### config.mk
export PLATFORM = ihp-sg13g2
export DESIGN_NAME = hazard_scoreboard_unit
export DESIGN_NICKNAME = d
export VERILOG_FILES = /design/src/rtl/hazard_scoreboard_unit.sv
export SDC_FILE = /design/constraint.sdc
export NUM_CORES = 1
export LEC_CHECK = 0
export ABC_AREA = 1
export BUFFER_PORTS_ARGS = -buffer_cell sg13g2_buf_2
export CAP_MARGIN = 30
export CORE_MARGIN = 22
export CORE_UTILIZATION = 30
export CTS_BUF_LIST = sg13g2_buf_8
export DETAILED_ROUTE_END_ITERATION = 8
export MAX_ROUTING_LAYER = Metal4
export PLACE_DENSITY_LB_ADDON = 0.1
export SYNTH_ARGS = -nofsm -noshare
export SYNTH_HDL_FRONTEND = slang
export SYNTH_SLANG_ARGS = --single-unit
### constraint.sdc
create_clock -name clk -period 0.8 [get_ports clk]
set_input_delay 0.04 -clock clk [delete_from_list [all_inputs] [get_ports clk]]
set_output_delay 0.04 -clock clk [all_outputs]
set_load 0.1 [all_outputs]
### src/rtl/hazard_scoreboard_unit.sv
// ID-stage hazard detection: EXE/MEM destination compare for NUM_SRC operands plus a
// per-register pending-load scoreboard. Define HAZARD_WATCHDOG_EN to build the stall watchdog.
module hazard_scoreboard_unit #(
  parameter int REG_AW      = 4,
  parameter int NUM_SRC     = 2,
  parameter int STALL_LIMIT = 64,
  parameter int CNT_W       = 8
) (
  input  logic                      clk,
  input  logic                      rst,
  input  logic [NUM_SRC*REG_AW-1:0] src,
  input  logic [NUM_SRC-1:0]        src_valid,
  input  logic                      ignore_hazard,
  input  logic                      forwarding_en,
  input  logic [REG_AW-1:0]         exe_dest,
  input  logic [REG_AW-1:0]         mem_dest,
  input  logic                      exe_wb_en,
  input  logic                      mem_wb_en,
  input  logic                      exe_mem_r_en,
  input  logic                      pipe_freeze,
  input  logic                      ld_done,
  input  logic [REG_AW-1:0]         ld_done_dest,
  output logic                      hazard_detected,
  output logic [(1<<REG_AW)-1:0]    pending,
  output logic [CNT_W-1:0]          stall_count,
  output logic                      stall_timeout
);

  if (STALL_LIMIT < 1 || STALL_LIMIT >= (1 << CNT_W)) begin : g_bad_limit
    $error("STALL_LIMIT must lie in 1..2^CNT_W-1");
  end

  logic [NUM_SRC-1:0]         match_exe;
  logic [NUM_SRC-1:0]         match_mem;
  logic [NUM_SRC-1:0]         match_pend;
  logic                       exe_ld_hit;
  logic                       ld_issue;
  logic [(1<<REG_AW)-1:0]     pending_next;

  for (genvar i = 0; i < NUM_SRC; i++) begin : g_src
    logic [REG_AW-1:0] addr;
    assign addr          = src[i*REG_AW +: REG_AW];
    assign match_exe[i]  = src_valid[i] & (addr == exe_dest) & exe_wb_en;
    assign match_mem[i]  = src_valid[i] & (addr == mem_dest) & mem_wb_en;
    assign match_pend[i] = src_valid[i] & pending[addr];
  end

  assign exe_ld_hit = (|match_exe) & exe_mem_r_en;

  // With forwarding, only a load still in flight (EXE or scoreboard) forces a stall.
  always_comb begin
    hazard_detected = 1'b0;
    if (!ignore_hazard) begin
      if (forwarding_en) hazard_detected = exe_ld_hit | (|match_pend);
      else               hazard_detected = (|match_exe) | (|match_mem) | (|match_pend);
    end
  end

  assign ld_issue = exe_mem_r_en & exe_wb_en & ~pipe_freeze;

  // NOTE: set is applied after clear so a new load to the same register wins over the
  // older returning one; defaulting to the current value first keeps this block latch-free.
  always_comb begin
    pending_next = pending;
    if (ld_done)  pending_next[ld_done_dest] = 1'b0;
    if (ld_issue) pending_next[exe_dest]     = 1'b1;
  end

  // NOTE: the scoreboard is reset (unlike a data RAM) because a stale pending bit would
  // stall its consumer forever; non-blocking assignment keeps state updates edge-ordered.
  always_ff @(posedge clk or posedge rst) begin
    if (rst) pending <= '0;
    else     pending <= pending_next;
  end

`ifdef HAZARD_WATCHDOG_EN
  localparam logic [CNT_W-1:0] CNT_MAX = '1;
  localparam logic [CNT_W-1:0] LIMIT   = CNT_W'(STALL_LIMIT);

  logic [CNT_W-1:0] count_next;

  always_comb begin
    count_next = stall_count;
    if (!pipe_freeze) begin
      if (!hazard_detected)          count_next = '0;
      else if (stall_count != CNT_MAX) count_next = stall_count + CNT_W'(1);
    end
  end

  // The flag is taken from the next count so it rises together with the limit value.
  always_ff @(posedge clk or posedge rst) begin
    if (rst) begin
      stall_count   <= '0;
      stall_timeout <= 1'b0;
    end else begin
      stall_count <= count_next;
      if (count_next >= LIMIT) stall_timeout <= 1'b1;
    end
  end
`else
  assign stall_count   = '0;
  assign stall_timeout = 1'b0;
`endif

endmodule

### Yosys cells after proc, flatten, opt, wreduce, memory -nomap -nowiden

Index checks and enable logic that the tools add are counted.

* reduce and logical (&&, ||, !) cells: 5
* eq/ne operators: 4
* order comparisons: 6
* div/mod/pow operators: 0
* multipliers: 0
* add/sub/neg operators: 0
* mux-type cells: 12
* shift-type cells: 0
* bitwise operators: 20

Operators with widths (number)
* 16-bit 2-to-1 mux: 2
* 4-bit by 5-bit < comparator with 1-bit output, second input constant: 4
* 16-bit bitwise AND: 1
* 4-bit == test: 4
* 16-bit inverter: 1
* 16-bit OR: 1
* 1-bit bitwise AND: 13
* 1-bit binary-select mux with 4-bit select: 2
* 1-bit demux with 4-bit select: 2
* 4-bit by 1-bit >= comparator with 1-bit output, second input constant: 2
* 1-bit 2-to-1 mux: 6
* 2-bit OR reduction: 3
* 1-bit OR: 3
* 1-bit logical AND: 2
* 1-bit inverter: 1

* logic and storage cells: 48
* latch bits: 0
* output and inout bits: 26
* bits in writable memories: 0
* input port bits: 31
* bits in read-only memories: 0
* memories kept: 0
* register bits after elaboration: 16

### Depth between registers and ports, before layout

Gate-level depths: netlist of run 1.

* depth after elaboration: 9
* gate-level depth with buffers: 11

### Worst setup path before layout of run 1

OpenSTA, ideal clock, no wires.

* kind: reg-to-output
* start: register pending[12]
* end: output hazard_detected
* arrival time: 1.561 ns
* path slack: -0.801 ns
* data required time: 0.760 ns
* cell stages (with the launch flop): 10
* cell sequence: dfrbpq_1 > inv_1 > nand2_1 > nand3_1 > nand3_1 > nand3_1 > nand2_1 > nand2_2 > nor2b_1 > nor2b_1

* longest elaborated chain between the ends: 7
* elaborated cells between the ends (all ways): 11
* those cells by class: 6 x mux; 4 x bitwise; 1 x reduce/logical

Ends and longest elaborated chain
* from (decl): RTL line 24 `output logic [(1<<REG_AW)-1:0] pending,`
* from (signal assigned): RTL line 73 `else pending <= pending_next;`
* 1-bit binary-select mux with 4-bit select: RTL line 45 `assign match_pend[i] = src_valid[i] & pending[addr];`
* 1-bit 2-to-1 mux (implied by the code): RTL line 45
* 1-bit bitwise AND: RTL line 45
* 2-bit OR reduction (*): RTL line 54, 55
* 1-bit OR, on equally long branches: RTL line 55, 54
* 1-bit 2-to-1 mux (*): RTL line 54 `if (forwarding_en) hazard_detected = exe_ld_hit | (|match_pend);`
* 1-bit 2-to-1 mux (*): RTL line 53 `if (!ignore_hazard) begin`
* to (decl): RTL line 23 `output logic hazard_detected,`

Every way passes the cells marked *; elsewhere a longest branch is shown, timed or not. The select of a mux whose other input is x is not followed.

### Worst setup path after layout of run 1

Same ends and word-level chain as after synthesis.

==> flow_metrics.py, run 1 <==
metrics = {
    "cells_and_area": {
        "top_register": "pending",
        "finish.utilization_pct": 40.59,
        "drive_above_1_share_pct": 30.15,
        "syn_to_final_growth_pct": 33.67,
        "diodes": 0,
        "fillers": 640,
        "final_area_mm2": 0.003645,
        "reg.largest.list": "pending: 16 flops",
        "largest_reg_flops": 16,
        "nNetsFinal": 368,
    },
    "global_routing": {
        "grt-ovfl-total": 0,
        "grt_usage_pct": 7.581,
        "antenna_found_initial": 0,
        "grt_max_degree": 9,
        "grt_pass1_vias": 1871,
        "grt_pass1_wl_um": 11560,
    },
    "logic_synthesis": {
        "synthMuxAreaShare_pct": 0,
        "syn_inst": 239,
        "syn_avg_cell_area_um2": 11.41,
        "synth-xor-area-share_pct": 3.726,
        "synth_comb_area_leader": "simple AND/OR/NAND/NOR gates",
        "yosys_warnings": 1,
        "synthDistinctLibCells": 23,
        "ys_seq_elements": 16,
        "synth_compound_area_share_pct": 12.84,
        "synthSimpleGateAreaFrac_pct": 37.52,
        "ys_seq_area_share_pct": 28.74,
        "syn-cell-area_mm2": 0.002727,
    },
    "placement": {
        "dpl.hpwl_um": 6661,
        "io_buffers": 47,
        "place_area_mm2": 0.003527,
        "finalWeightedCongestion": 0.6354,
    },
    "pwr": {
        "p_per_area_mw_per_mm2": 889.2,
        "vdd_drop_max_mv": 16.74,
        "internal_power_uw": 2077,
        "leakage_uw": 0.3436,
        "pwr-share-comb_pct": 38.0,
        "clkPwrFrac_pct": 21.0,
        "swShare_pct": 35.92,
        "seq_power_share_pct": 41.0,
        "p_sw_uw": 1164,
    },
    "clocking": {
        "ctsHtreeMaxLevel": 2,
        "clk_pin_slew_ns": 0.02,
        "cts.sinks": 16,
        "cts-root-buf": "buf_8",
        "clk_latency_ns": 0.14,
        "cts_max_path_buffers": 2,
        "cts_setup_buffers": 0,
        "cts_tree": "built",
        "numCtsBuffers": 5,
    },
    "run_status": {
        "violations": "negative setup slack",
        "status": "finished, violations left",
    },
    "timing": {
        "worst_clock_skew_ns": 0,
        "setup_tns_ns": -0.2406,
        "final-hold-violation-count": 0,
        "whs_ns": 0.1558,
        "finalSetupViolCount": 1,
        "drv_fanout": 0,
        "timing.fmax_ghz": 0.9610,
        "slew_viol_final": 0,
        "period_minus_slack_ns": 1.041,
        "rsz0062_at_grt": "true",
        "maxSlewHeadroom_pct": 91.32,
        "worst_pin_slew_ns": 0.2176,
        "setup_slack_ns": -0.2406,
        "period_share_pct": 130.1,
    },
    "route": {
        "vias": 1712,
        "drt_drc_violations_left": 0,
        "drt-wirelength-per-cell_um": 22.78,
        "drt-initial-drc-count": 69,
        "viasPerCell": 5.110,
        "wirelength_um": 7631,
        "route.antenna.remaining_nets": 0,
        "drtPass1Iterations": 4,
    },
    "setup_path": {
        "cp.required_ns": 0.76,
        "cp.arrival_ns": 1.00,
        "setup.worst_path.end_class": "output port",
        "crit_type": "reg2out",
        "critPathLaunchType": "flip-flop",
        "cp_max_fo": 3,
    },
    "worst_hold_path": {
        "holdCritPathClass": "in2reg",
    },
    "flow_run": {
        "max_cap_violations": 0,
    },
    "floorplanning": {
        "die-area_mm2": 0.01942,
        "start_util_pct": 30.36,
        "rows": 25,
        "die_x_um": 139.3,
        "taps": 0,
        "io_pins": 57,
        "fp.dieH_um": 139.3,
        "core_mm2": 0.008981,
    },
}
layout make-up:
| type | instances | area [um^2] | area share (%) |
|---|---|---|---|
| sequential | 16 | 812.9 | 22.30 |
| clock buffer | 5 | 117.9 | 3.235 |
| multi-input combinational | 169 | 1488 | 40.82 |
| timing repair buffer | 95 | 878.2 | 24.09 |
| inverter | 41 | 283.0 | 7.765 |
| tie | 9 | 65.32 | 1.792 |
cells in the mapped netlist:
library cell	count	area (um^2)
nand2_1	50	362.9
nand3_1	37	335.7
inv_1	35	190.5
o21ai_1	32	290.3
nor2_1	18	130.6
dfrbpq_1	16	783.8
buf_1	9	65.32
a21oi_1	5	45.36
nand2b_1	5	45.36
nor2b_1	5	45.36
nor3_1	4	36.29
xor2_1	4	58.06
buf_16	3	136.1
inv_2	3	21.77
xnor2_1	3	43.55
inv_8	2	36.29
nor3_2	2	32.66
a21oi_2	1	14.52
inv_4	1	10.89
nand2_2	1	10.89
nor2_2	1	10.89
nor2b_2	1	12.70
tielo	1	7.258
power by group through the flow:
stage               combinational, uW  sequential (uW)  clock [uW]
global placement                 1250             1340           0
detailed placement               1240             1340           0
floorplan                         439             1770           0
CTS                              1240             1330         689
finish                           1230             1330         682
global route                     1330             1340         727
metrics by stage:
step	setup WS, ns	total power, uW	cells
2_1_floorplan	-0.3267	2207	247
3_3_place_gp	-0.2319	2583	330
3_5_place_dp	-0.2096	2577	330
4_1_cts	-0.2488	3262	335
5_1_grt	-0.3328	3389	335
6_report	-0.2406	3241	335
worst max-delay path: stages, from the launching register on:
cell      delay (ns)
dfrbpq_2        0.18
inv_2           0.04
nand2_1         0.04
nand3_1         0.08
nand3_1         0.05
nand3_1         0.08
nand2_1         0.07
nand2_2         0.04
nor2b_1         0.08
nor2b_2         0.09
buf_16          0.11
kinds of logic (layout without fill, tap and decap cells):
kind of cell           count (synthesis)  count (layout)
XOR/XNOR                               7               7
other                                  1               9
AO/OA/AOI/OAI                         38              38
flip-flops                            16              16
AND/OR/NAND/NOR                      124             124
buffers and inverters                 53             141
final timing paths:
path / start / to / slack (ns) / cells past startpoint
max: pending[12] / hazard_detected / -0.24 / 10
min: pipe_freeze / pending[15] / 0.16 / 4
max reg2reg: pending[12] / pending[12] / 0.29 / 3
min reg2reg: pending[9] / pending[9] / 0.37 / 3
max in group asynchronous: rst / pending[0] / 0.39 / 4
min in group asynchronous: rst / pending[6] / 0.20 / 2
placed cells by master, fill, tap and decap left out:
cell type	n
a21oi_1	4
a21oi_2	2
buf_1	43
buf_16	1
buf_2	47
buf_8	9
dfrbpq_2	16
inv_1	22
inv_2	16
inv_4	1
inv_8	2
nand2_1	50
nand2_2	1
nand2b_1	5
nand3_1	37
nor2_1	17
nor2_2	2
nor2b_1	4
nor2b_2	2
nor3_1	4
nor3_2	2
o21ai_1	32
tielo	9
xnor2_1	3
xor2_1	4
metal layers:
metal,share of wire (%),routed length [um],track usage (%),up-vias
Metal5,0,0,-,-
Metal4,0.55,42,0,0
Metal3,47,3560,9.261,12
Metal2,53,4028,12.92,752
Metal1,-,-,-,948
repair_timing:
action | in CTS | in global routing
hold buffers | 0 | 0
endpoints found under the hold margin | 0 | 0
pin swaps | 4 | 0
resized for setup | 0 | 0
setup endpoints to repair | 1 | 1
(Power assumes the default switching activity.)
==> inputs of run 2 (changes only) <==
--- a/config.mk
+++ b/config.mk
@@ -5,12 +5,11 @@
 export SDC_FILE = /design/constraint.sdc
 export NUM_CORES = 1
 export LEC_CHECK = 0
-export ABC_AREA = 1
 export BUFFER_PORTS_ARGS = -buffer_cell sg13g2_buf_2
 export CAP_MARGIN = 30
 export CORE_MARGIN = 22
 export CORE_UTILIZATION = 30
-export CTS_BUF_LIST = sg13g2_buf_8
+export CTS_BUF_LIST = sg13g2_buf_16
 export DETAILED_ROUTE_END_ITERATION = 8
 export MAX_ROUTING_LAYER = Metal4
 export PLACE_DENSITY_LB_ADDON = 0.1
==> run 2 against run 1 <==
Effect of this change:
- the run still ends with negative setup slack unresolved
- final area is 11% lower
- clock power up 72%
- power grew 13%
- wire length shrank 14%
- synthesized cell count fell by 42%
- combinational power decreased by 7%
- via count is 21% lower
- critical path type unchanged
==> flow_metrics.py, run 2 <==
metrics = {
    "placement": {
        "dpl.cell_count": 223,
        "place_ws_ns": -0.2542,
        "finalWeightedCongestion": 0.6918,
        "io_buffers": 47,
        "dpl.hpwl_um": 5873,
    },
    "setup_path": {
        "crit_start": "pending[13]",
        "cp_max_fo": 3,
        "r2r_start": "pending[13]",
        "crit_type": "reg2out",
        "setup.worst_path.end_class": "output port",
        "cp.required_ns": 0.76,
        "cp.arrival_ns": 1.07,
        "critPathLaunchType": "flip-flop",
    },
    "timing": {
        "rsz0062_at_grt": "true",
        "worst_clock_skew_ns": 0,
        "slew_viol_final": 0,
        "setup_tns_ns": -0.3071,
        "worst_pin_slew_ns": 0.2290,
        "period_minus_slack_ns": 1.107,
        "drv_fanout": 0,
        "final-hold-violation-count": 0,
        "timing.fmax_ghz": 0.9033,
        "setup_slack_ns": -0.3071,
        "maxSlewHeadroom_pct": 90.87,
        "finalSetupViolCount": 1,
        "period_share_pct": 138.4,
    },
    "clocking": {
        "cts-resized-gates": 0,
        "clk_pin_slew_ns": 0.02,
        "cts_tree": "built",
        "ctsHtreeMaxLevel": 2,
        "cts.sinks": 16,
        "numCtsBuffers": 5,
        "cts-root-buf": "buf_16",
        "cts_max_path_buffers": 2,
        "clk_latency_ns": 0.13,
    },
    "pwr": {
        "p_total_uw": 3648,
        "clkPwrFrac_pct": 32.1,
        "leakage_uw": 0.2666,
        "swShare_pct": 30.55,
        "internal_power_uw": 2534,
        "p_per_area_mw_per_mm2": 1123,
        "seq_power_share_pct": 36.6,
        "vdd_drop_max_mv": 8.958,
        "pwr-share-comb_pct": 31.3,
        "p_sw_uw": 1115,
    },
    "logic_synthesis": {
        "synth_top_area_share_pct": 34.48,
        "yosys.area.top_type": "dfrbpq_1",
        "synthDistinctLibCells": 24,
        "syn_inst": 139,
        "syn_avg_cell_area_um2": 16.36,
        "synthTopCellsByArea": "dfrbpq_1 (34%), mux4_1 (15%), o21ai_1 (15%), xor2_1 (5.1%), xnor2_1 (4.5%)",
        "ys_top_cells_by_count": "o21ai_1 (37), dfrbpq_1 (16), buf_1 (9), mux4_1 (9)",
        "synthFlopType": "dfrbpq_1",
        "ys_seq_elements": 16,
        "synth.most_common_cell": "o21ai_1",
        "ys_seq_area_share_pct": 34.48,
        "yosys_warnings": 1,
        "syn-cell-area_mm2": 0.002273,
    },
    "cells_and_area": {
        "layout_common_cells": "buf_2 (51), o21ai_1 (37), buf_1 (36)",
        "drive_above_1_share_pct": 32.75,
        "reg.largest.list": "pending: 16 flops",
        "syn_to_final_growth_pct": 42.94,
        "layout_commonest_cell": "buf_2",
        "fillers": 468,
        "largest_reg_flops": 16,
        "top_register": "pending",
        "diodes": 0,
        "stdcell_count": 229,
        "nNetsFinal": 262,
    },
    "worst_hold_path": {
        "holdCritPathClass": "in2reg",
        "min_from": "ld_done_dest[0]",
    },
    "global_routing": {
        "grt_usage_pct": 7.276,
        "grt_pass1_vias": 1393,
        "grt_pass1_wl_um": 9763,
        "antenna_found_initial": 0,
        "grt-ovfl-total": 0,
        "grt_max_degree": 9,
    },
    "floorplanning": {
        "taps": 0,
        "die_x_um": 131.1,
        "start_util_pct": 31.47,
        "core_mm2": 0.007225,
        "io_pins": 57,
        "fp.dieH_um": 131.1,
        "die-area_mm2": 0.01717,
        "rows": 22,
    },
    "route": {
        "wirelength_um": 6582,
        "route.antenna.remaining_nets": 0,
        "drtPass1Iterations": 4,
        "drt_drc_violations_left": 0,
        "viasPerCell": 5.886,
        "drt-wirelength-per-cell_um": 28.74,
        "drt-initial-drc-count": 59,
        "vias": 1348,
    },
    "run_status": {
        "violations": "negative setup slack",
        "status": "finished, violations left",
    },
    "flow_run": {
        "max_cap_violations": 0,
    },
}
[run 2: metrics by stage]
stage | hold WS (ns) | cell area [um^2] | util (%)
after floorplan | 0.1451 | 2361 | -
after global placement | 0.2882 | 3016 | 41.74
after detailed placement | 0.3074 | 3016 | 41.74
after CTS | 0.1690 | 3250 | 44.98
after global routing | 0.1877 | 3250 | 44.98
final | 0.1733 | 3250 | 44.98
[run 2: worst max-delay path, cell delays in order, from the launching register on]
cell,delay [ns]
dfrbpq_2,0.19
mux4_1,0.21
nand3_1,0.05
o21ai_1,0.06
a221oi_1,0.16
o21ai_1,0.08
buf_2,0.10
buf_16,0.09
[run 2: area by class of cell]
| class | count | area, um^2 | area share, % |
|---|---|---|---|
| multi-input cells | 106 | 1321 | 40.65 |
| flip-flops and latches | 16 | 812.9 | 25.01 |
| repair buffers | 90 | 807.4 | 24.85 |
| clock buffers | 5 | 226.8 | 6.979 |
| tie cells | 9 | 65.32 | 2.010 |
| inverters | 3 | 16.33 | 0.5025 |
[run 2: logic make-up (layout without fill, tap and decap cells)]
kind of cell	after synthesis	count (layout)	share of synthesized area, %
mux	9	9	15.08
flops	16	16	34.48
simple gates	42	42	17.24
compound gates	40	40	16.20
buf+inv	16	98	7.103
other cells	1	9	0.3192
xor+xnor	15	15	9.577
[run 2: final timing paths]
check	to	slack [ns]	cells after the start
setup / recovery	hazard_detected	-0.31	7
hold / removal	pending[12]	0.17	3
setup reg to reg	pending[13]	0.23	4
hold reg to reg	pending[8]	0.39	3
max in group asynchronous	pending[12]	0.38	3
min in group asynchronous	pending[1]	0.29	2
[run 2: power groups by stage]
stage / logic [uW] / clock network, uW / registers [uW]
2_1_floorplan: 381 / 0 / 1750
3_3_place_gp: 1130 / 0 / 1340
4_1_cts: 1150 / 1180 / 1330
3_5_place_dp: 1140 / 0 / 1340
5_1_grt: 1200 / 1210 / 1340
6_report: 1140 / 1170 / 1330
[run 2: repair_timing]
item / CTS / global route
endpoints found under the setup margin: 1 / 1
pin swaps: 3 / 0
setup buffers: 1 / 0
hold buffers: 0 / 0
[run 2: per-layer routing]
metal	track usage [%]	routed length, um	vias up
Metal3	7.879	2903	29
Metal4	0	115	0
Metal5	-	0	-
Metal1	-	-	693
Metal2	13.75	3564	626
==> inputs of run 3 (changes only) <==
--- a/config.mk
+++ b/config.mk
@@ -9,7 +9,6 @@
 export CAP_MARGIN = 30
 export CORE_MARGIN = 22
 export CORE_UTILIZATION = 30
-export CTS_BUF_LIST = sg13g2_buf_16
 export DETAILED_ROUTE_END_ITERATION = 8
 export MAX_ROUTING_LAYER = Metal4
 export PLACE_DENSITY_LB_ADDON = 0.1
==> constraint.sdc (replaced) <==
create_clock -name clk -period 1.4 [get_ports clk]
set_input_delay 0.07 -clock clk [delete_from_list [all_inputs] [get_ports clk]]
set_output_delay 0.07 -clock clk [all_outputs]
set_load 0.1 [all_outputs]
==> run 3 against run 2 <==
Effect of this change:
- the run now ends clean
- sequential power shrank 42%
- combinational power is 50% lower
- clock power fell by 80%
- register-to-register slack improved by 0.72 ns
- global-route usage decreased by 0.49 points
- worst setup slack gained 0.47 ns
- via count is 12% lower
- largest power group unchanged
==> flow_metrics.py, run 3 (synthesized netlist as in run 2, its figures left out) <==
metrics = {
    "run_status": {
        "status": "finished clean",
    },
    "floorplanning": {
        "die-area_mm2": 0.01717,
        "start_util_pct": 31.47,
        "io_pins": 57,
        "rows": 22,
        "core_mm2": 0.007225,
        "taps": 0,
        "die_x_um": 131.1,
        "fp.dieH_um": 131.1,
    },
    "route": {
        "drt-initial-drc-count": 39,
        "wirelength_um": 6211,
        "viasPerCell": 6.298,
        "drt-wirelength-per-cell_um": 33.04,
        "route.antenna.remaining_nets": 0,
        "vias": 1184,
        "drt_drc_violations_left": 0,
        "drtPass1Iterations": 4,
    },
    "flow_run": {
        "max_cap_violations": 0,
    },
    "setup_path": {
        "crit_type": "reg2out",
        "cp.arrival_ns": 1.17,
        "r2r_start": "pending[2]",
        "setup.worst_path.end_class": "output port",
        "critPathLaunchType": "flip-flop",
        "cp.required_ns": 1.33,
        "cp_max_fo": 4,
        "rrSetupSlack_ns": 0.95,
        "r2r_cells": 2,
        "reg2reg_to": "pending[2]",
    },
    "timing": {
        "period_share_pct": 88.67,
        "finalSetupViolCount": 0,
        "period_minus_slack_ns": 1.241,
        "drv_fanout": 0,
        "rsz0062_at_grt": "false",
        "worst_pin_slew_ns": 0.2615,
        "timing.fmax_ghz": 0.8055,
        "slew_viol_final": 0,
        "maxSlewHeadroom_pct": 89.57,
        "setup_slack_ns": 0.1586,
        "worst_clock_skew_ns": 0,
        "final-hold-violation-count": 0,
    },
    "worst_hold_path": {
        "holdCritPathClass": "in2reg",
        "whs_endpoint": "pending[12]",
        "min_from": "ld_done_dest[0]",
        "hold_depth": 3,
    },
    "pwr": {
        "p_sw_uw": 574.0,
        "vdd_drop_max_mv": 2.208,
        "pwr-share-comb_pct": 35.9,
        "p_total_uw": 1584,
        "leakage_uw": 0.2930,
        "clkPwrFrac_pct": 15.0,
        "p_per_area_mw_per_mm2": 580.6,
        "swShare_pct": 36.23,
        "internal_power_uw": 1010,
        "seq_power_share_pct": 49.1,
    },
    "cells_and_area": {
        "nNetsFinal": 221,
        "reg.largest.list": "pending: 16 flops",
        "layout_commonest_cell": "buf_2",
        "layout_common_cells": "buf_2 (47), o21ai_1 (37), dfrbpq_2 (16)",
        "final_area_mm2": 0.002729,
        "largest_reg_flops": 16,
        "diodes": 0,
        "finish.utilization_pct": 37.77,
        "top_register": "pending",
        "drive_above_1_share_pct": 36.17,
        "fillers": 479,
        "syn_to_final_growth_pct": 20.03,
    },
    "clocking": {
        "clk_pin_slew_ns": 0.04,
        "numCtsBuffers": 5,
        "hold_buffers": 0,
        "cts-root-buf": "buf_4",
        "cts-resized-gates": 0,
        "ctsHtreeMaxLevel": 2,
        "cts_setup_buffers": 0,
        "cts_tree": "built",
        "cts_max_path_buffers": 2,
        "clk_latency_ns": 0.18,
        "cts.sinks": 16,
    },
    "global_routing": {
        "grt_max_degree": 8,
        "grt_pass1_vias": 1278,
        "grt_pass1_wl_um": 9122,
        "grt_usage_pct": 6.781,
        "grt-ovfl-total": 0,
        "antenna_found_initial": 0,
    },
    "placement": {
        "place_ws_ns": 0.2567,
        "dpl.hpwl_um": 5322,
        "place_area_mm2": 0.002656,
        "io_buffers": 47,
        "finalWeightedCongestion": 0.6744,
    },
}
run 3: metal layers:
metal	vias up	track usage (%)	wire (um)
Metal1	610	-	-
Metal2	556	12.68	3294
Metal3	18	7.451	2803
Metal4	0	0	112
Metal5	-	-	0
run 3: final cells by class:
class	count	area (um^2)	area share, %
tie	9	65.32	2.394
timing repair buffer	49	440.9	16.16
multi-input combinational	106	1321	48.40
inverter	3	16.33	0.5984
clock buffer	5	72.58	2.660
sequential	16	812.9	29.79
run 3: power groups by stage:
stage               clock network (uW)  logic [uW]  registers [uW]
floorplan                            0         218             999
global placement                     0         571             787
detailed placement                   0         570             786
CTS                                239         572             779
global route                       265         597             786
finish                             237         569             778
run 3: through the flow:
step	hold slack [ns]	TNS, ns	cells
5_1_grt	0.1241	0	188
6_report	0.1227	0	188
3_5_place_dp	0.3070	0	183
3_3_place_gp	0.3107	0	183
2_1_floorplan	0.1751	-0.2331	147
4_1_cts	0.1263	0	188
run 3: critical path: stages, from the launching register on:
cell and delay (ns):
dfrbpq_2 0.21, mux4_1 0.17, nand2b_1 0.07, nand3_1 0.08, o21ai_1 0.05, a221oi_1 0.06, o21ai_1 0.11, buf_2 0.23
run 3: how the worst max path moves through the flow:
stage / endpoint / slack, ns / from / cells after the start
after floorplan: hazard_detected / -0.23 / pending[5] / 6
after global placement: hazard_detected / 0.26 / src[6] / 8
after detailed placement: hazard_detected / 0.26 / src[1] / 8
after CTS: hazard_detected / 0.15 / pending[3] / 7
after global routing: hazard_detected / 0.05 / pending[7] / 7
final: hazard_detected / 0.16 / pending[3] / 7
